Note: the PDK is modified. The flow below ran on IHP SG13G2 with a modified .lib file, in which the cells' delays, pin capacitances and power were randomly rescaled. The results are therefore not those of the original IHP SG13G2. The other PDK files (.lef, .gds, wire RC) are unchanged.

[src/rtl/ram_n.sv]
// Parameterised single-port RAM with combinational read and a post-reset clear sweep.
// Define RAM_PARITY_EN to store a per-word even-parity bit with error injection and checking.
module ram_n #(
  parameter int WIDTH  = 16,
  parameter int DEPTH  = 8,
  parameter int ADDR_W = 3
) (
  input  logic              clk,
  input  logic              rst_n,
  input  logic [WIDTH-1:0]  in,
  input  logic              load,
  input  logic [ADDR_W-1:0] address,
`ifdef RAM_PARITY_EN
  input  logic              inject,
  output logic              parity_err,
`endif
  output logic [WIDTH-1:0]  out,
  output logic              busy
);

  typedef enum logic {S_CLEAR, S_IDLE} state_t;

  state_t             r_state, w_state_nxt;
  logic [ADDR_W-1:0]  r_clr_ptr, w_clr_ptr_nxt;
  logic [WIDTH-1:0]   r_mem [DEPTH];
  logic               w_in_range;
  logic [ADDR_W-1:0]  w_idx;
  logic               w_wr;

  always_ff @(posedge clk) begin
    if (!rst_n) begin
      r_state   <= S_CLEAR;
      r_clr_ptr <= '0;
    end else begin
      r_state   <= w_state_nxt;
      r_clr_ptr <= w_clr_ptr_nxt;
    end
  end

  always_comb begin
    w_state_nxt   = r_state;
    w_clr_ptr_nxt = r_clr_ptr;
    case (r_state)
      S_CLEAR: begin
        if (r_clr_ptr == ADDR_W'(DEPTH - 1)) w_state_nxt   = S_IDLE;
        else                                 w_clr_ptr_nxt = r_clr_ptr + ADDR_W'(1);
      end
      default: ;
    endcase
  end

  // Non-power-of-two depths leave a hole in the address space; it neither reads nor writes.
  assign w_in_range = (32'(address) < DEPTH);
  assign w_idx      = w_in_range ? address : '0;
  assign busy       = (r_state == S_CLEAR);
  assign w_wr       = (r_state == S_IDLE) && load && w_in_range;

  always_ff @(posedge clk) begin
    if (rst_n) begin
      if (r_state == S_CLEAR) r_mem[r_clr_ptr] <= '0;
      else if (w_wr)          r_mem[w_idx]     <= in;
    end
  end

  assign out = (busy || !w_in_range) ? '0 : r_mem[w_idx];

`ifdef RAM_PARITY_EN
  logic r_par [DEPTH];

  always_ff @(posedge clk) begin
    if (rst_n) begin
      if (r_state == S_CLEAR) r_par[r_clr_ptr] <= 1'b0;
      else if (w_wr)          r_par[w_idx]     <= (^in) ^ inject;
    end
  end

  assign parity_err = !busy && w_in_range && ((^r_mem[w_idx]) != r_par[w_idx]);
`endif

endmodule

[config.mk]
export PLATFORM = ihp-sg13g2
export DESIGN_NAME = ram_n
export DESIGN_NICKNAME = d
export VERILOG_FILES = /design/src/rtl/ram_n.sv
export SDC_FILE = /design/constraint.sdc
export NUM_CORES = 1
export LEC_CHECK = 0
export BUFFER_PORTS_ARGS = -buffer_cell sg13g2_buf_2
export CAP_MARGIN = 20
export CORE_UTILIZATION = 56
export DETAILED_ROUTE_END_ITERATION = 6
export LIB_FILES = /design/modified/sg13g2_stdcell_typ_1p20V_25C.lib
export PLACE_DENSITY = 0.87
export SLEW_MARGIN = 20
export SYNTH_ARGS = -nofsm -noshare
export SYNTH_HDL_FRONTEND = slang
export SYNTH_SLANG_ARGS = --single-unit
[constraint.sdc]
create_clock -name clk -period 2.85 [get_ports clk]
set_input_delay 0.1425 -clock clk [delete_from_list [all_inputs] [get_ports clk]]
set_output_delay 0.1425 -clock clk [all_outputs]
set_load 0.01 [all_outputs]
[ihp-sg13g2_excerpts/config.mk]
# From ihp-sg13g2/config.mk (excerpt)
# A value set with ?= is a default, which the design's own settings replace.
export DONT_USE_CELLS += \
sg13g2_lgcp_1 \
sg13g2_sighold \
sg13g2_slgcp_1 \
sg13g2_dfrbp_2
export IO_PLACER_V ?= Metal2
export IO_PLACER_H ?= Metal3
export CORE_MARGIN ?= 17.5
export PLACE_DENSITY ?= 0.65
export MIN_ROUTING_LAYER    ?= Metal2
export MAX_ROUTING_LAYER    ?= Metal5
[ihp-sg13g2_excerpts/tech.lef]
# From ihp-sg13g2/lef/sg13g2_tech.lef (excerpt)
LAYER Metal1
  TYPE ROUTING ;
  DIRECTION HORIZONTAL ;
  PITCH 0.42 ;
  WIDTH 0.16 ;
END Metal1
LAYER Metal2
  TYPE ROUTING ;
  DIRECTION VERTICAL ;
  PITCH 0.48 ;
  WIDTH 0.20 ;
END Metal2
LAYER Metal3
  TYPE ROUTING ;
  DIRECTION HORIZONTAL ;
  PITCH 0.42 ;
  WIDTH 0.20 ;
END Metal3
LAYER Metal4
  TYPE ROUTING ;
  DIRECTION VERTICAL ;
  PITCH 0.48 ;
  WIDTH 0.20 ;
END Metal4
LAYER Metal5
  TYPE ROUTING ;
  DIRECTION HORIZONTAL ;
  PITCH 0.42 ;
  WIDTH 0.20 ;
END Metal5
# From ihp-sg13g2/lef/sg13g2_stdcell.lef (excerpt)
SITE CoreSite
  CLASS CORE ;
  SIZE 0.48 BY 3.78 ;
END CoreSite
[ihp-sg13g2_excerpts/setRC.tcl]
# From ihp-sg13g2/setRC.tcl (excerpt)
# Resistance in kohm and capacitance in pF, per um of wire. Final timing uses extracted values instead.
set_layer_rc -layer Metal2 -resistance 2.53519E-03 -capacitance 1.69121E-04
set_layer_rc -layer Metal3 -resistance 1.54329E-03 -capacitance 1.82832E-04
set_layer_rc -layer Metal4 -resistance 6.31424E-04 -capacitance 1.66454E-04
set_layer_rc -layer Metal5 -resistance 6.84051E-04 -capacitance 8.57431E-05
set_wire_rc -signal -resistance 2.07259E-03 -capacitance 1.73072E-04
set_wire_rc -clock -resistance 2.48603E-03 -capacitance 1.44812E-04
[ihp-sg13g2_excerpts/modified/cells.lib]
/* modified .lib: these are not the original PDK's values */
/* An excerpt, not the whole library; the values are the modified ones that the flow read. Cells:
   for some kinds of gate, the type with the most total area after synthesis of run 1. Some cells of
   the worst setup path after layout of run 1 are included. Some of that path's arcs have their
   delay table, with only the index points near the path's slews and loads. Where several tables fit
   an arc's edges, the slowest sets its delay; tables that set no delay on this path are left out.
   The other tables are samples, cut to their first index points. Other cells, attributes and tables
   are omitted. */
/* /design/modified/sg13g2_stdcell_typ_1p20V_25C.lib (modified) */
library (sg13g2_stdcell_typ_1p20V_25C) {
  delay_model : table_lookup;
  capacitive_load_unit (1,pf);
  leakage_power_unit : "1pW";
  time_unit : "1ns";
  voltage_unit : "1V";
  nom_voltage : 1.2;
  power_lut_template (POWER_7x7ds1) {
    variable_1 : input_transition_time;
    variable_2 : total_output_net_capacitance;
  }
  lu_table_template (TIMING_DELAY_7x7ds1) {
    variable_1 : input_net_transition;
    variable_2 : total_output_net_capacitance;
  }
  power_lut_template (passive_POWER_7x1ds1) {
    variable_1 : input_transition_time;
  }
  cell (sg13g2_a21o_1) {
    area : 12.7008;
    cell_leakage_power : 96.5606;
    pin (X) {
      direction : "output";
      function : "((A1*A2)+B1)";
    }
    pin (A1) {
      direction : "input";
      capacitance : 0.00312522;
      rise_capacitance : 0.00311648;
      fall_capacitance : 0.00313397;
    }
    pin (A2) {
      direction : "input";
      capacitance : 0.00322844;
      rise_capacitance : 0.0032791;
      fall_capacitance : 0.00317777;
    }
    pin (B1) {
      direction : "input";
      capacitance : 0.00302637;
      rise_capacitance : 0.00310035;
      fall_capacitance : 0.00295241;
    }
  }
  cell (sg13g2_a22oi_1) {
    area : 10.8486;
    pin (Y) {
      direction : "output";
      function : "!((A1*A2)+(B1*B2))";
      timing () {
        related_pin : "B1";
        timing_sense : negative_unate;
        timing_type : combinational;
        when : "(A1 * !A2)";
        cell_rise (TIMING_DELAY_7x7ds1) {
          index_1 ("0.174, 0.3294, 0.6408");
          index_2 ("0.039, 0.0648, 0.108");
          values ( \
            "0.410487, 0.584904, 0.87675", \
            "0.491295, 0.670103, 0.962274", \
            "0.626982, 0.8285, 1.13463" \
          );
        }
      }
    }
    pin (A1) {
      direction : "input";
      capacitance : 0.00356915;
      rise_capacitance : 0.00354266;
      fall_capacitance : 0.00359565;
    }
    pin (A2) {
      direction : "input";
      capacitance : 0.00356004;
      rise_capacitance : 0.00361912;
      fall_capacitance : 0.00350098;
    }
    pin (B1) {
      direction : "input";
      capacitance : 0.00349355;
      rise_capacitance : 0.00365131;
      fall_capacitance : 0.0033358;
    }
    pin (B2) {
      direction : "input";
      capacitance : 0.0034677;
      rise_capacitance : 0.00354061;
      fall_capacitance : 0.0033948;
    }
  }
  cell (sg13g2_and2_1) {
    area : 9.072;
    cell_leakage_power : 92.1987;
    pin (X) {
      direction : "output";
      function : "(A*B)";
      timing () {
        related_pin : "A";
        timing_sense : positive_unate;
        timing_type : combinational;
        cell_rise (TIMING_DELAY_7x7ds1) {
          index_1 ("0.0186, 0.0966, 0.174");
          index_2 ("0.001, 0.0234");
          values ( \
            "0.0908276, 0.185062", \
            "0.134927, 0.230496", \
            "0.163867, 0.260567" \
          );
        }
      }
    }
    pin (A) {
      direction : "input";
      capacitance : 0.00266969;
      rise_capacitance : 0.00267159;
      fall_capacitance : 0.00266778;
    }
    pin (B) {
      direction : "input";
      capacitance : 0.00266293;
      rise_capacitance : 0.00271897;
      fall_capacitance : 0.00260688;
    }
  }
  cell (sg13g2_buf_1) {
    area : 7.2576;
    cell_leakage_power : 54.0553;
    pin (X) {
      direction : "output";
      function : "A";
      timing () {
        related_pin : "A";
        timing_sense : positive_unate;
        timing_type : combinational;
        cell_rise (TIMING_DELAY_7x7ds1) {
          index_1 ("0.0186, 0.0966, 0.174, 0.3294, 0.6408, 1.263, 2.5074");
          index_2 ("0.001, 0.0234, 0.039, 0.0648");
          values ( \
            "0.0482099, 0.111856, 0.154124, 0.223894", \
            "0.0804851, 0.144751, 0.187089, 0.256749", \
            "0.100674, 0.165656, 0.207913, 0.277691", \
            "0.128921, 0.196623, 0.2388, 0.308263", \
            "0.166894, 0.241538, 0.283353, 0.352728", \
            "0.218018, 0.305717, 0.347457, 0.416277", \
            "0.286698, 0.394467, 0.439876, 0.509565" \
          );
        }
      }
    }
    pin (A) {
      direction : "input";
      capacitance : 0.00224076;
      rise_capacitance : 0.0022698;
      fall_capacitance : 0.00221171;
    }
  }
  cell (sg13g2_dfrbpq_1) {
    area : 48.9888;
    cell_leakage_power : 290.994;
    pin (Q) {
      direction : "output";
      function : "IQ";
      timing () {
        related_pin : "CLK";
        timing_sense : non_unate;
        timing_type : rising_edge;
        cell_rise (TIMING_DELAY_7x7ds1) {
          index_1 ("0.0186, 0.0966, 0.174");
          index_2 ("0.001, 0.0234, 0.039");
          values ( \
            "0.19539, 0.276945, 0.33109", \
            "0.242354, 0.324627, 0.378918", \
            "0.27444, 0.356563, 0.410839" \
          );
        }
      }
    }
    pin (CLK) {
      direction : "input";
      capacitance : 0.00265889;
      rise_capacitance : 0.00285058;
      fall_capacitance : 0.00243526;
      internal_power () {
        rise_power (passive_POWER_7x1ds1) {
          index_1 ("0.0186, 0.0966");
          values ( \
            "0.00938978, 0.00906142" \
          );
        }
      }
    }
    pin (D) {
      direction : "input";
      capacitance : 0.00136284;
      rise_capacitance : 0.00135315;
      fall_capacitance : 0.00137253;
    }
    pin (RESET_B) {
      direction : "input";
      capacitance : 0.00488319;
      rise_capacitance : 0.00489273;
      fall_capacitance : 0.00487524;
    }
    ff (IQ,IQN) {
      clear : "RESET_B'";
      clocked_on : "CLK";
      next_state : "D";
    }
  }
  cell (sg13g2_inv_1) {
    area : 5.4432;
    cell_leakage_power : 40.322;
    pin (Y) {
      direction : "output";
      function : "!(A)";
      timing () {
        related_pin : "A";
        timing_sense : negative_unate;
        timing_type : combinational;
        cell_rise (TIMING_DELAY_7x7ds1) {
          index_1 ("0.0186, 0.0966, 0.174");
          index_2 ("0.001, 0.0234, 0.039");
          values ( \
            "0.020976, 0.0865948, 0.1307", \
            "0.0406301, 0.129927, 0.175789", \
            "0.0504485, 0.164251, 0.215462" \
          );
        }
      }
    }
    pin (A) {
      direction : "input";
      capacitance : 0.00367034;
      rise_capacitance : 0.00373658;
      fall_capacitance : 0.00360411;
    }
  }
  cell (sg13g2_mux4_1) {
    area : 38.1024;
    cell_leakage_power : 446.376;
    pin (X) {
      direction : "output";
      function : "(A0*(!S0*!S1))+(A1*(S0*!S1))+(A2*(!S0*S1))+(A3*(S0*S1))";
      timing () {
        related_pin : "A0";
        timing_sense : positive_unate;
        timing_type : combinational;
        cell_rise (TIMING_DELAY_7x7ds1) {
          index_1 ("0.0186, 0.0966");
          index_2 ("0.001, 0.0234");
          values ( \
            "0.215864, 0.340965", \
            "0.2676, 0.392913" \
          );
        }
      }
      internal_power () {
        related_pin : "S1";
        rise_power (POWER_7x7ds1) {
          index_1 ("0.0186, 0.0966");
          index_2 ("0.001, 0.0234, 0.039");
          values ( \
            "0.00676719, 0.00703946, 0.00708105", \
            "0.00703418, 0.00736397, 0.00738562" \
          );
        }
      }
    }
    pin (A0) {
      direction : "input";
      capacitance : 0.00331106;
      rise_capacitance : 0.0033628;
      fall_capacitance : 0.00325931;
    }
    pin (A1) {
      direction : "input";
      capacitance : 0.00328409;
      rise_capacitance : 0.00333265;
      fall_capacitance : 0.00323554;
    }
    pin (A2) {
      direction : "input";
      capacitance : 0.00330945;
      rise_capacitance : 0.00335913;
      fall_capacitance : 0.00325977;
    }
    pin (A3) {
      direction : "input";
      capacitance : 0.00338294;
      rise_capacitance : 0.00343123;
      fall_capacitance : 0.00333464;
    }
    pin (S0) {
      direction : "input";
      capacitance : 0.00981605;
      rise_capacitance : 0.0116985;
      fall_capacitance : 0.00793361;
    }
    pin (S1) {
      direction : "input";
      capacitance : 0.00597148;
      rise_capacitance : 0.00603723;
      fall_capacitance : 0.00590573;
    }
  }
  cell (sg13g2_nand3_1) {
    area : 9.072;
    cell_leakage_power : 45.3361;
    pin (Y) {
      direction : "output";
      function : "!(A*B*C)";
      timing () {
        related_pin : "A";
        timing_sense : negative_unate;
        timing_type : combinational;
        cell_fall (TIMING_DELAY_7x7ds1) {
          index_1 ("0.0966, 0.174, 0.3294");
          index_2 ("0.001, 0.0234");
          values ( \
            "0.0680322, 0.212739", \
            "0.0839205, 0.247282", \
            "0.105983, 0.304983" \
          );
        }
      }
    }
    pin (A) {
      direction : "input";
      capacitance : 0.00334053;
      rise_capacitance : 0.00338226;
      fall_capacitance : 0.00329881;
    }
    pin (B) {
      direction : "input";
      capacitance : 0.00349101;
      rise_capacitance : 0.0036133;
      fall_capacitance : 0.00336872;
    }
    pin (C) {
      direction : "input";
      capacitance : 0.00345584;
      rise_capacitance : 0.00359629;
      fall_capacitance : 0.00331538;
    }
  }
  cell (sg13g2_nor2_1) {
    area : 7.2576;
    cell_leakage_power : 60.5342;
    pin (Y) {
      direction : "output";
      function : "!(A+B)";
      timing () {
        related_pin : "A";
        timing_sense : negative_unate;
        timing_type : combinational;
        cell_rise (TIMING_DELAY_7x7ds1) {
          index_1 ("0.0186, 0.0966, 0.174");
          index_2 ("0.001, 0.0234");
          values ( \
            "0.0528544, 0.217875", \
            "0.0826694, 0.25709", \
            "0.0988697, 0.291307" \
          );
        }
      }
    }
    pin (A) {
      direction : "input";
      capacitance : 0.00270621;
      rise_capacitance : 0.00268084;
      fall_capacitance : 0.00273157;
    }
    pin (B) {
      direction : "input";
      capacitance : 0.00259796;
      rise_capacitance : 0.00266357;
      fall_capacitance : 0.00253235;
    }
  }
  cell (sg13g2_o21ai_1) {
    area : 9.072;
    cell_leakage_power : 72.1848;
    pin (Y) {
      direction : "output";
      function : "!((A1+A2)*B1)";
      timing () {
        related_pin : "B1";
        timing_sense : negative_unate;
        timing_type : combinational;
        when : "(!A1 * A2)";
        cell_rise (TIMING_DELAY_7x7ds1) {
          index_1 ("0.0186, 0.0966");
          index_2 ("0.001, 0.0234, 0.039");
          values ( \
            "0.0296188, 0.117365, 0.176451", \
            "0.056491, 0.166399, 0.22677" \
          );
        }
      }
      internal_power () {
        related_pin : "B1";
        rise_power (POWER_7x7ds1) {
          index_1 ("0.0186, 0.0966, 0.174");
          index_2 ("0.001, 0.0234, 0.039");
          values ( \
            "0.00119104, 0.00155222, 0.00154686", \
            "0.00108318, 0.00138622, 0.00141363", \
            "0.00118746, 0.00128449, 0.00138039" \
          );
        }
      }
    }
    pin (A1) {
      direction : "input";
      capacitance : 0.00394471;
      rise_capacitance : 0.00405309;
      fall_capacitance : 0.00383634;
    }
    pin (A2) {
      direction : "input";
      capacitance : 0.0039085;
      rise_capacitance : 0.00412722;
      fall_capacitance : 0.00368978;
    }
    pin (B1) {
      direction : "input";
      capacitance : 0.00375527;
      rise_capacitance : 0.00386056;
      fall_capacitance : 0.00364998;
    }
  }
  cell (sg13g2_or2_1) {
    area : 9.072;
    cell_leakage_power : 81.5754;
    pin (X) {
      direction : "output";
      function : "(A+B)";
      timing () {
        related_pin : "A";
        timing_sense : positive_unate;
        timing_type : combinational;
        cell_rise (TIMING_DELAY_7x7ds1) {
          index_1 ("0.0186, 0.0966");
          index_2 ("0.001, 0.0234, 0.039");
          values ( \
            "0.057494, 0.124788, 0.169089", \
            "0.095401, 0.163229, 0.207584" \
          );
        }
      }
    }
    pin (A) {
      direction : "input";
      capacitance : 0.00325875;
      rise_capacitance : 0.00324628;
      fall_capacitance : 0.00327121;
    }
    pin (B) {
      direction : "input";
      capacitance : 0.0030322;
      rise_capacitance : 0.00310063;
      fall_capacitance : 0.00296376;
    }
  }
  cell (sg13g2_tiehi) {
    area : 7.2576;
    cell_leakage_power : 42.3883;
    pin (L_HI) {
      direction : "output";
      function : "1";
    }
  }
}
# results with the modified .lib
Cells and area after synthesis of run 1, for the excerpt's cell types:

Cells by type
* dfrbpq_1: count 132, area of all instances 6466.5 sq um
* o21ai_1: count 177, area of all instances 1605.7 sq um
* mux4_1: count 32, area of all instances 1219.3 sq um
* nand3_1: count 66, area of all instances 598.8 sq um
* inv_1: count 71, area of all instances 386.5 sq um
* buf_1: count 40, area of all instances 290.3 sq um
* a21o_1: count 19, area of all instances 241.3 sq um
* a22oi_1: count 18, area of all instances 195.3 sq um
* and2_1: count 19, area of all instances 172.4 sq um
* nor2_1: count 6, area of all instances 43.5 sq um
* or2_1: count 2, area of all instances 18.1 sq um
* tiehi: count 1, area of all instances 7.3 sq um
* other types (13): count 70, area of all instances 818.3 sq um
* total: count 653, area of all instances 12063.3 sq um

Slew, load and delay along the final worst setup path of run 1:

Loads are pin plus wire capacitance. Wire resistance can move a delay away from a plain table lookup.

* path kind: register to register
* clock arrival at the launching flip-flop: 0.3436 ns

Arcs
* dfrbpq_1: pins CLK->Q, edges rise->rise, input wire delay 0.0000 ns, input transition 0.0210 ns, output load 0.0232 pF, arc delay 0.2776 ns
* buf_1: pins A->X, edges rise->rise, input wire delay 0.0002 ns, input transition 0.1255 ns, output load 0.0279 pF, arc delay 0.1647 ns
* nand3_1: pins A->Y, edges rise->fall, input wire delay 0.0003 ns, input transition 0.1165 ns, output load 0.0217 pF, arc delay 0.2098 ns
* a22oi_1: pins B1->Y, edges fall->rise, input wire delay 0.0004 ns, input transition 0.2010 ns, output load 0.0681 pF, arc delay 0.6216 ns
* buf_1: pins A->X, edges rise->rise, input wire delay 0.0015 ns, input transition 0.6888 ns, output load 0.0056 pF, arc delay 0.1864 ns
* buf_1: pins A->X, edges rise->rise, input wire delay 0.0000 ns, input transition 0.0512 ns, output load 0.0427 pF, arc delay 0.1774 ns
* o21ai_1: pins A2->Y, edges rise->fall, input wire delay 0.0009 ns, input transition 0.1734 ns, output load 0.0057 pF, arc delay 0.1139 ns
* o21ai_1: pins B1->Y, edges fall->rise, input wire delay 0.0001 ns, input transition 0.0788 ns, output load 0.0060 pF, arc delay 0.0739 ns

* arrival time: 2.1724 ns
* data required time: 3.0152 ns
* path slack: 0.8429 ns

# results with the modified .lib
==> metrics.md, run 1 <==
| Metric | Value |
|---|---|
| Outcome | `complete, but fails checks` |
| Failing checks | `fanout limit` |
| Worst setup SP type | `register` |
| Max cap viols | `0` |
| CTS tree | `built` |
| Gp weighted congestion | `0.4743` |
| Cells after Synth | `653` |
| Largest family of logic cells by synthesized area | `compound AO/OA/AOI/OAI gates` |
| DRT Wirelength | `24.95 mm` |
| Slew margin rel. | `72.53%` |
| # H-tree levels | `5` |
| Clock insertion delay at the later pin of the skew report | `0.35 ns` |
| Sum of negative setup slack | `0 ns` |
| First-pass GRT wire length | `38.99 mm` |
| Worst EP required | `3.02 ns` |
| Layout area overhead | `21.75%` |
| Yosys warns | `1` |
| P_leak | `346.9 nW` |
| Hold Buf Count CTS | `0` |
| Final core occ | `69.84%` |
| Fraction of the mapped netlist area in simple logic gates | `9.220%` |
| Seq/Total Area, Yosys | `53.61%` |
| Post-synthesis xor/xnor area fraction | `0%` |
| Setup Crit Path Kind | `register to register` |
| Die Span Y | `181.8 um` |
| CTS resizes | `0` |
| # Taps | `0` |
| Power density cells | `298.0 nW/um^2` |
| Die area | `33,040 um^2` |
| Endpoints failing setup | `0` |
| Unique cell type count in the Yosys netlist | `25` |
| Post-DP HPWL | `17.16 mm` |
| Sequential cell area | `6467 um^2` |
| Area of the multi-input gates | `4474 um^2` |
| Clock Tree Buf Depth | `3` |
| Period minus WS final | `2.007 ns` |
| Postcts setup bufs | `0` |
| Total grt overflow | `0` |
| Vias per cell | `6.501` |
| Crit-path max FO | `8` |
| Fraction of synthesized area in multiplexers | `10.11%` |
| VDD IR max | `4363 uV` |
| Largest net degree at the start of global routing | `17` |
| Drt first-iter violations | `418` |
| Initial antenna violation count | `0` |
| Clock transition at path regs | `0.02 ns` |
| Slew Limit Fails | `0` |
| Fin cells | `874` |
| Gr usage total | `10.25%` |
| Max Fclk | `498.2 MHz` |
| Root Driver | `buf_8` |
| Starting Density | `57.37%` |
| Share of cells above drive strength 1 | `11.56%` |
| Clk_skew | `0.008803 ns` |
| Port bufs | `38` |
| I/O pin count | `39` |
| ANT cells | `0` |
| Hold Crit Class | `input pin to register` |
| Placed Cells | `821` |
| Total CTS buffers | `49` |
| Max-fanout violation count | `1` |
| Num rows | `38` |
| Synthesized area | `12,060 um^2` |
| RSZ-0062 raised after global routing | `no` |
| Yosys reg bits | `132` |
| Share of the synthesized area in the top cell type | `53.61%` |
| DIE WIDTH | `181.8 um` |
| Final Hold Slack | `0.01715 ns` |
| Syn avg cell area | `18.47 um^2` |
| Final Net Count | `894` |
| Routed len/inst | `28.55 um` |
| Measured slew at the worst slew-check pin | `0.6888 ns` |
| Residual DRC | `0` |
| Core box area | `21,030 um^2` |
| Worst EP arrival | `2.17 ns` |
| Synth top area cells | `dfrbpq_1, o21ai_1, mux4_1` |
| Post-synthesis compound-gate area fraction | `17.76%` |
| DRT antenna net count | `0` |
| Drt pass-1 iters | `4` |
| Fill count | `865` |
| Power Total | `4.377 mW` |
| Vias | `5,682` |
| Leading area contributor after synthesis | `dfrbpq_1` |
| CTS sink cnt | `132` |
| Final cycle utilization of the critical path | `70.43%` |
| Crit. End Element | `register` |
| Final-report hold violation count | `0` |
| Vias in the first global route | `5,655` |
==> per-stage QoR <==
| stage | setup slack (ns) | instance area, um^2 |
|---|---|---|
| finish | 0.8429 | 14690 |
| detailed placement | 0.8860 | 13150 |
| CTS | 0.8430 | 14690 |
| floorplan | 1.647 | 13010 |
| global route | 0.6243 | 14690 |
| global placement | 0.9142 | 13150 |
==> final cells by class <==
class                   count  area share (%)
flip-flops and latches    132           44.03
tie cells                 132           6.523
inverters                  71           2.631
multi-input cells         377           30.46
clock buffers              53           10.49
repair buffers            109           5.868
==> synth_stat cells <==
| cell type | n |
|---|---|
| o21ai_1 | 177 |
| nand3_1 | 66 |
| nor2b_1 | 4 |
| inv_1 | 71 |
| and3_1 | 1 |
| nand3b_1 | 3 |
| a22oi_1 | 18 |
| a21oi_1 | 3 |
| nand2_1 | 16 |
| buf_2 | 18 |
| nand2b_1 | 2 |
| nor2_2 | 1 |
| tiehi | 1 |
| buf_1 | 40 |
| mux4_1 | 32 |
| and2_1 | 19 |
| dfrbpq_1 | 132 |
| nor3_2 | 2 |
| buf_8 | 8 |
| nor2_1 | 6 |
| nand2b_2 | 1 |
| a21o_1 | 19 |
| or2_1 | 2 |
| buf_4 | 6 |
| a21oi_2 | 5 |
==> logic make-up after synthesis <==
logic type	count (synthesis)
multiplexers	32
AO/OA/AOI/OAI	222
buffers and inverters	143
flip-flops	132
other	1
AND/OR/NAND/NOR	123
==> power by group <==
| part | total [mW] | internal (mW) | switching, mW |
|---|---|---|---|
| Clock | 1.64 | 0.961 | 0.676 |
| Sequential | 2.41 | 2.33 | 0.0778 |
| Combinational | 0.327 | 0.119 | 0.207 |
| Total | 4.38 | 3.42 | 0.961 |
==> critical path, stage by stage (launching register included) <==
cell and delay [ns]:
dfrbpq_1 0.28, buf_1 0.16, nand3_1 0.21, a22oi_1 0.62, buf_1 0.19, buf_1 0.18, o21ai_1 0.11, o21ai_1 0.07
==> state kept, by name (all words and copies together), names as in the netlist <==
| signal | flops |
|---|---|
| r_clr_ptr | 3 |
| r_mem | 128 |
| r_state | 1 |
==> final timing paths <==
check                    from            to  slack [ns]  cells past startpoint
setup / recovery      r_state  r_mem[2][11]        0.84                      7
hold / removal          rst_n  r_clr_ptr[0]        0.02                      3
setup reg to reg      r_state  r_mem[2][11]        0.84                      7
hold reg to reg   r_mem[7][9]   r_mem[7][9]        0.37                      2
==> placed cells by master, fill, tap and decap left out <==
master / instances
and3_1: 1
mux4_1: 32
buf_16: 16
nor3_2: 2
a21oi_2: 5
a22oi_1: 18
nand2b_2: 1
and2_1: 19
or2_1: 2
nand2b_1: 2
o21ai_1: 177
nor2_2: 1
buf_8: 33
a21o_1: 19
buf_2: 43
nor2b_1: 4
dfrbpq_1: 132
nand2_1: 16
nand3_1: 66
tiehi: 132
nor2_1: 6
inv_1: 71
a21oi_1: 3
nand3b_1: 3
buf_1: 70
==> layer usage <==
layer	GRT usage, %	wire, um	up-vias	share of wire (%)
Metal4	0.6114	1859	6	7.5
Metal5	0	14	-	0.056
Metal2	26.90	12900	2654	52
Metal3	14.93	10180	302	41
Metal1	-	-	2720	-
No activity file was read; power rests on OpenSTA's default activity.
==> inputs of run 2 (changes only) <==
--- a/config.mk
+++ b/config.mk
@@ -5,12 +5,13 @@
 export SDC_FILE = /design/constraint.sdc
 export NUM_CORES = 1
 export LEC_CHECK = 0
+export ABC_AREA = 1
 export BUFFER_PORTS_ARGS = -buffer_cell sg13g2_buf_2
 export CAP_MARGIN = 20
 export CORE_UTILIZATION = 56
 export DETAILED_ROUTE_END_ITERATION = 6
 export LIB_FILES = /design/modified/sg13g2_stdcell_typ_1p20V_25C.lib
-export PLACE_DENSITY = 0.87
+export PLACE_DENSITY = 0.86
 export SLEW_MARGIN = 20
 export SYNTH_ARGS = -nofsm -noshare
 export SYNTH_HDL_FRONTEND = slang
==> constraint.sdc (replaced) <==
create_clock -name clk -period 1.9 [get_ports clk]
set_input_delay 0.095 -clock clk [delete_from_list [all_inputs] [get_ports clk]]
set_output_delay 0.095 -clock clk [all_outputs]
set_load 0.01 [all_outputs]
# results with the modified .lib
==> run 2 against run 1 <==
The run still ends with fanout limit unresolved; power rose by 38%; core utilization down 1.7 points; register-to-register slack worse by 0.66 ns; critical path depth is 1 higher; via count up 20%; setup slack got worse by 0.66 ns; combinational power is 11% higher.
==> metrics.md, run 2 <==
| Metric | Value |
|---|---|
| # Taps | `0 (unchanged)` |
| Port bufs | `38 (unchanged)` |
| Core box area | `24,250 um^2 (was 21,030 um^2)` |
| Syn avg cell area | `14.78 um^2 (was 18.47 um^2)` |
| Vias in the first global route | `6,819 (was 5,655)` |
| Pint | `4.734 mW (was 3.415 mW)` |
| RSZ-0062 raised after global routing | `no (unchanged)` |
| Cells after Synth | `933 (was 653)` |
| Synth top area cells | `dfrbpq_1, nand3_1, nand2_1 (was dfrbpq_1, o21ai_1, mux4_1)` |
| Combinational share of power | `6.0% (was 7.5%)` |
| Clock Power Share | `40.9% (was 37.4%)` |
| Measured slew at the worst slew-check pin | `0.3506 ns (was 0.6888 ns)` |
| CTS sink cnt | `132 (unchanged)` |
| Clock Tree Buf Depth | `3 (unchanged)` |
| Post-synthesis compound-gate area fraction | `0.5525% (was 17.76%)` |
| Die Span Y | `191.9 um (was 181.8 um)` |
| Yosys warns | `1 (unchanged)` |
| Fraction of synthesized area in multiplexers | `0% (was 10.11%)` |
| Final cycle utilization of the critical path | `90.38% (was 70.43%)` |
| DRT Wirelength | `29.47 mm (was 24.95 mm)` |
| VDD IR max | `10,630 uV (was 4363 uV)` |
| Layout area overhead | `19.81% (was 21.75%)` |
| Total grt overflow | `0 (unchanged)` |
| Total CTS buffers | `49 (unchanged)` |
| Power density cells | `366.6 nW/um^2 (was 298.0 nW/um^2)` |
| Endpoints failing setup | `0 (unchanged)` |
| Drt first-iter violations | `400 (was 418)` |
| Most frequent cells in the layout | `nand3_1, nand2_1, dfrbpq_1, tiehi, nand2b_1 (was o21ai_1, dfrbpq_1, tiehi)` |
| Top flop regs | `r_mem (128), r_clr_ptr (3), r_state (1) (unchanged)` |
| Clock insertion delay at the later pin of the skew report | `0.35 ns (about the same)` |
| Worst EP required | `2.10 ns (was 3.02 ns)` |
| Sum of negative setup slack | `0 ns (unchanged)` |
| Share of cells above drive strength 1 | `16.85% (was 11.56%)` |
| Final-report hold violation count | `0 (unchanged)` |
| Switching part of the total | `21.86% (was 21.96%)` |
| Max cap viols | `0 (unchanged)` |
| Largest net degree at the start of global routing | `17 (unchanged)` |
| ANT cells | `0 (unchanged)` |
| Period minus WS final | `1.717 ns (was 2.007 ns)` |
| Leading area contributor after synthesis | `dfrbpq_1 (unchanged)` |
| Share of the synthesized area in the top cell type | `46.88% (was 53.61%)` |
| Max reg flops | `128 (unchanged)` |
| Crit. End Element | `register (unchanged)` |
| Gr usage total | `10.97% (was 10.25%)` |
| Routed len/inst | `24.70 um (was 28.55 um)` |
| Worst setup SP type | `register (unchanged)` |
| Vias per cell | `5.717 (was 6.501)` |
| Slew margin rel. | `86.02% (was 72.53%)` |
| Clk_skew | `0.005884 ns (was 0.008803 ns)` |
| Max-fanout violation count | `1 (unchanged)` |
| Unique cell type count in the Yosys netlist | `17 (was 25)` |
| Crit-path max FO | `8 (unchanged)` |
| P_leak | `383.0 nW (was 346.9 nW)` |
| Largest Register | `r_mem (unchanged)` |
| CTS tree | `built (unchanged)` |
| Placed Cells | `1,134 (was 821)` |
| Yosys reg bits | `132 (unchanged)` |
| Slew Limit Fails | `0 (unchanged)` |
| Root Driver | `buf_8 (unchanged)` |
| First-pass GRT wire length | `46.35 mm (was 38.99 mm)` |
| Final Hold Slack | `0.1240 ns (was 0.01715 ns)` |
| Fin cells | `1,193 (was 874)` |
| Sw Pwr | `1.325 mW (was 0.9613 mW)` |
| DRT antenna net count | `0 (unchanged)` |
| Hold Crit Class | `input pin to register (unchanged)` |
| Vias | `6,820 (was 5,682)` |
| Gp weighted congestion | `0.5039 (was 0.4743)` |
| Post-synthesis xor/xnor area fraction | `0% (unchanged)` |
| Initial antenna violation count | `0 (unchanged)` |
| I/O pin count | `39 (unchanged)` |
| Starting Density | `56.88% (was 57.37%)` |
| Setup Crit Path Kind | `register to register (unchanged)` |
| Max Fclk | `582.3 MHz (was 498.2 MHz)` |
| Top-count cell post-synth | `nand3_1 (was o21ai_1)` |
| DIE WIDTH | `191.9 um (was 181.8 um)` |
| Outcome | `complete, but fails checks (unchanged)` |
| Seq/Total Area, Yosys | `46.88% (was 53.61%)` |
| Post-DP HPWL | `21.12 mm (was 17.16 mm)` |
| Drt pass-1 iters | `5 (was 4)` |
| Largest family of logic cells by synthesized area | `simple AND/OR/NAND/NOR gates (was compound AO/OA/AOI/OAI gates)` |
| # H-tree levels | `5 (unchanged)` |
| Num rows | `41 (was 38)` |
| Synthesized area | `13,790 um^2 (was 12,060 um^2)` |
| Final Net Count | `1,213 (was 894)` |
| Top_reg_cell synth | `dfrbpq_1 (unchanged)` |
| Clock transition at path regs | `0.03 ns (was 0.02 ns)` |
| Sequential share of power | `53.1% (was 55.1%)` |
| Worst EP arrival | `1.92 ns (was 2.17 ns)` |
| Die area | `36,840 um^2 (was 33,040 um^2)` |
| Fraction of the mapped netlist area in simple logic gates | `43.92% (was 9.220%)` |
| Failing checks | `fanout limit (unchanged)` |
| Commonest cells post-synth | `nand3_1, nand2_1, dfrbpq_1 (was o21ai_1, dfrbpq_1, inv_1)` |
| Commonest non-fill, non-tap cell in the layout | `nand3_1 (was o21ai_1)` |
| Residual DRC | `0 (unchanged)` |
-- run 2: cell types whose count changed after synthesis, moves of 32 or more --
cell	change
inv_1	-59
mux4_1	-32
nand2_1	+199
nand2_2	+81
nand2b_1	+126
nand3_1	+159
o21ai_1	-170
-- run 2: logic make-up (layout without fill, tap and decap cells) --
logic type	Yosys count	in the layout
other	1	132
AOI/OAI and AO/OA	8	8
buffers and inverters	99	228
and+or+nand+nor	693	693
DFF	132	132
-- run 2: through the flow --
stage,util (%),cell area [um^2],worst slack [ns],power (mW)
after detailed placement,61.55,14930,0.1453,3.584
final,68.14,16530,0.1828,6.059
after CTS,67.97,16480,0.02806,6.051
after global routing,68.14,16530,0.03619,6.246
after global placement,61.52,14920,0.2855,3.577
after floorplan,-,14740,0.6617,3.503
-- run 2: worst max-delay path, cell delays in order (launching register included) --
cell,delay [ns]
dfrbpq_1,0.23
buf_1,0.14
inv_1,0.14
o21ai_1,0.14
nor2_2,0.31
nand2_2,0.25
buf_2,0.23
nand2_1,0.07
nand2_1,0.05
-- run 2: power groups by stage --
stage | sequential [mW] | clock (mW) | combinational (mW)
after floorplan | 3.24 | 0 | 0.265
after global placement | 3.24 | 0 | 0.337
after detailed placement | 3.24 | 0 | 0.344
after CTS | 3.22 | 2.49 | 0.349
after global routing | 3.21 | 2.63 | 0.402
final | 3.22 | 2.48 | 0.364
-- run 2: routing by layer --
metal / up-vias / routed length (um) / track usage (%)
Metal2: 3033 / 15030 / 27.90
Metal4: 6 / 1904 / 0.5091
Metal5: - / 46 / 0
Metal1: 3491 / - / -
Metal3: 290 / 12480 / 16.70
-- run 2: final timing paths --
path / slack (ns) / startpoint / end / cells after the start
worst max register to register: 0.18 / r_state / r_mem[4][4] / 8
worst max-delay path: 0.18 / r_state / r_mem[4][4] / 8
worst min register to register: 0.34 / r_mem[7][10] / r_mem[7][10] / 2
worst min-delay path: 0.12 / in[2] / r_mem[6][2] / 4
-- run 2: what timing repair did --
action                                 CTS  global route
setup buffers                            0             5
gates resized for setup                  0             2
endpoints found under the hold margin    2             0
hold buffers                             1             0
setup endpoints to repair                0             7
-- run 2: final cells by class --
cell class	instances	area, um^2
fillers	1181	7726
inverters	12	65.32
repair buffers	163	1361
multi-input cells	701	6134
flip-flops and latches	132	6467
clock buffers	53	1540
tie cells	132	958.0
==> inputs of run 3 (changes only) <==
--- a/config.mk
+++ b/config.mk
@@ -9,6 +9,7 @@
 export BUFFER_PORTS_ARGS = -buffer_cell sg13g2_buf_2
 export CAP_MARGIN = 20
 export CORE_UTILIZATION = 56
+export CTS_CLUSTER_SIZE = 6
 export DETAILED_ROUTE_END_ITERATION = 6
 export LIB_FILES = /design/modified/sg13g2_stdcell_typ_1p20V_25C.lib
 export PLACE_DENSITY = 0.86
==> constraint.sdc (replaced) <==
create_clock -name clk -period 1.6 [get_ports clk]
set_input_delay 0.08 -clock clk [delete_from_list [all_inputs] [get_ports clk]]
set_output_delay 0.08 -clock clk [all_outputs]
set_load 0.01 [all_outputs]
# results with the modified .lib
==> run 3 against run 2 <==
The run still ends with fanout limit unresolved; setup slack got worse by 0.15 ns; fmax rose by 9.3%; register-to-register slack got worse by 0.15 ns; cell area rose by 0.64%; hold slack improved by 0.062 ns; core utilization rose by 0.43 points; routed wire length rose by 1.3%; clock power rose by 17%; critical path type unchanged; largest power group unchanged; highest routed layer is now Metal4.
==> metrics.md, run 3 (synthesis gave the netlist of run 2 again) <==
| Metric | Value |
|---|---|
| Slew Limit Fails | `0 (unchanged)` |
| Final Hold Slack | `0.1861 ns (was 0.1240 ns)` |
| Routing usage on Metal3 | `16.73% (was 16.70%)` |
| Failing checks | `fanout limit (unchanged)` |
| Share of cells above drive strength 1 | `18.30% (was 16.85%)` |
| Root Driver | `buf_8 (unchanged)` |
| Core box area | `24,250 um^2 (unchanged)` |
| CP Capture Point | `r_mem[1][11] (was r_mem[4][4])` |
| Initial antenna violation count | `0 (unchanged)` |
| Residual DRC | `0 (unchanged)` |
| Measured slew at the worst slew-check pin | `0.2650 ns (was 0.3506 ns)` |
| Vias in the first global route | `6,960 (was 6,819)` |
| R2R depth | `10 (was 8)` |
| Routed len/inst | `24.93 um (was 24.70 um)` |
| Slew margin rel. | `89.43% (was 86.02%)` |
| Final-report hold violation count | `0 (unchanged)` |
| VDD IR max | `30,830 uV (was 10,630 uV)` |
| Setup Crit Path Kind | `register to register (unchanged)` |
| CP cell instances | `nand3_1 -> buf_1 -> nand2_1 -> nand2_1 -> nor2_2 -> buf_8 -> buf_1 -> buf_2 -> nand3_1 -> nand2_1 (was buf_1 -> inv_1 -> o21ai_1 -> nor2_2 -> nand2_2 -> buf_2 -> nand2_1 -> nand2_1)` |
| Hold Startpoint | `in[2] (unchanged)` |
| Largest net degree at the start of global routing | `17 (unchanged)` |
| Commonest non-fill, non-tap cell in the layout | `nand3_1 (unchanged)` |
| Gr usage total | `10.88% (was 10.97%)` |
| ANT cells | `0 (unchanged)` |
| # Taps | `0 (unchanged)` |
| Total grt overflow | `0 (unchanged)` |
| Clock transition at path regs | `0.02 ns (was 0.03 ns)` |
| Final core occ | `68.58% (was 68.14%)` |
| Max reg flops | `128 (unchanged)` |
| CTS sink cnt | `132 (unchanged)` |
| First-pass GRT wire length | `46.27 mm (was 46.35 mm)` |
| Worst R2R Start | `r_state (unchanged)` |
| Reg-to-Reg End | `r_mem[1][11] (was r_mem[4][4])` |
| Power density cells | `431.9 nW/um^2 (was 366.6 nW/um^2)` |
| Final Net Count | `1,217 (was 1,213)` |
| GR Util Metal4 | `0.4970% (was 0.5091%)` |
| DRT antenna net count | `0 (unchanged)` |
| Port bufs | `38 (unchanged)` |
| Reg2Reg Setup Slack | `0.03 ns (was 0.18 ns)` |
| Drt pass-1 iters | `4 (was 5)` |
| Clk_skew | `0.008335 ns (was 0.005884 ns)` |
| Post-DP HPWL | `21.38 mm (was 21.12 mm)` |
| GRT Max-Usage Layer | `Metal2 (unchanged)` |
| Most frequent cells in the layout | `nand3_1, nand2_1, dfrbpq_1, tiehi, nand2b_1 (unchanged)` |
| Die area | `36,840 um^2 (unchanged)` |
| DRT Wirelength | `29.85 mm (was 29.47 mm)` |
| Hold Crit Class | `input pin to register (unchanged)` |
| Endpoints failing setup | `0 (unchanged)` |
| Crit-path max FO | `7 (was 8)` |
| P_leak | `383.7 nW (was 383.0 nW)` |
| Metal4 Wirelength | `1.891 mm (was 1.904 mm)` |
| Final cycle utilization of the critical path | `98.22% (was 90.38%)` |
| Period minus WS final | `1.572 ns (was 1.717 ns)` |
| Layout area overhead | `20.57% (was 19.81%)` |
| Fill count | `1,157 (was 1,181)` |
| Starting Density | `56.88% (unchanged)` |
| Vias per cell | `5.710 (was 5.717)` |
| Vias | `6,835 (was 6,820)` |
| Max-fanout violation count | `1 (unchanged)` |
| Max cap viols | `0 (unchanged)` |
| Metal3 WL post-DR | `12.65 mm (was 12.48 mm)` |
| CTS tree | `built (unchanged)` |
| Largest Register | `r_mem (unchanged)` |
| Clock insertion delay at the later pin of the skew report | `0.36 ns (was 0.35 ns)` |
| I/O pin count | `39 (unchanged)` |
| Outcome | `complete, but fails checks (unchanged)` |
| # H-tree levels | `5 (unchanged)` |
| CP peak stage delay | `0.23 ns (was 0.31 ns)` |
| Gp weighted congestion | `0.4961 (was 0.5039)` |
| Crit. End Element | `register (unchanged)` |
| Worst EP arrival | `1.78 ns (was 1.92 ns)` |
| Total CTS buffers | `49 (unchanged)` |
| Slowest-stage cell, CP | `dfrbpq_1 (was nor2_2)` |
| Drt first-iter violations | `460 (was 400)` |
| Critical path's most frequent cell | `nand2_1 (unchanged)` |
| DIE WIDTH | `191.9 um (unchanged)` |
| Worst EP required | `1.81 ns (was 2.10 ns)` |
| Top flop regs | `r_mem (128), r_clr_ptr (3), r_state (1) (unchanged)` |
| Worst setup SP type | `register (unchanged)` |
| Max Fclk | `636.3 MHz (was 582.3 MHz)` |
| Num rows | `41 (unchanged)` |
| Metal2 WL | `15.30 mm (was 15.03 mm)` |
| Clock Tree Buf Depth | `3 (unchanged)` |
| Metal2 usage | `27.44% (was 27.90%)` |
| Crit path from | `r_state (unchanged)` |
| Die Span Y | `191.9 um (unchanged)` |
## run 3: layer usage
metal   part of all wire, %  vias up
Metal5                    0        -
Metal4                  6.3        0
Metal3                   42      269
Metal2                   51     3068
Metal1                    -     3498
## run 3: power breakdown
group	switching [mW]	internal (mW)
Clock	1.20	1.71
Combinational	0.343	0.107
Sequential	0.00615	3.81
Total	1.55	5.63
## run 3: worst min-delay path by stage
| stage | to | slack [ns] | cells after the start |
|---|---|---|---|
| after global routing | r_mem[1][2] | 0.18 | 5 |
| after CTS | r_mem[0][2] | 0.16 | 5 |
| after detailed placement | r_clr_ptr[2] | 0.30 | 3 |
| after floorplan | r_mem[7][10] | 0.32 | 2 |
| after global placement | r_clr_ptr[2] | 0.30 | 3 |
| final | r_mem[1][2] | 0.19 | 5 |
## run 3: repair_timing
item | in CTS | in global routing
setup buffers | 2 | 3
pin swaps | 1 | 2
endpoints found under the setup margin | 17 | 32
hold endpoints to repair | 2 | 0
gates resized for setup | 6 | 15
cloned | 0 | 0
hold buffers | 1 | 0
## run 3: final cells by class
| type | count | area [um^2] | share of cell area [%] |
|---|---|---|---|
| inverters | 12 | 65.32 | 0.3928 |
| tie cells | 132 | 958.0 | 5.760 |
| flip-flops and latches | 132 | 6467 | 38.88 |
| clock buffers | 53 | 1540 | 9.263 |
| multi-input cells | 701 | 6149 | 36.97 |
| repair buffers | 167 | 1452 | 8.728 |
## run 3: per-stage QoR
step / std cells / power [mW] / worst slack (ns) / setup TNS, ns / area, um^2
2_1_floorplan: 1064 / 4.160 / 0.3617 / 0 / 14740
3_3_place_gp: 1138 / 4.254 / 0.002309 / 0 / 14970
3_5_place_dp: 1138 / 4.262 / -0.006167 / -0.008238 / 14970
4_1_cts: 1194 / 7.163 / 0.004694 / 0 / 16570
5_1_grt: 1197 / 7.411 / -0.08645 / -1.776 / 16630
6_report: 1197 / 7.182 / 0.02847 / 0 / 16630
## run 3: critical path: cells and delay by family, from the launching register on
family / cells / cell delay, ns
and+or+nand+nor: 6 / 0.61
DFF: 1 / 0.23
buffers and inverters: 4 / 0.60
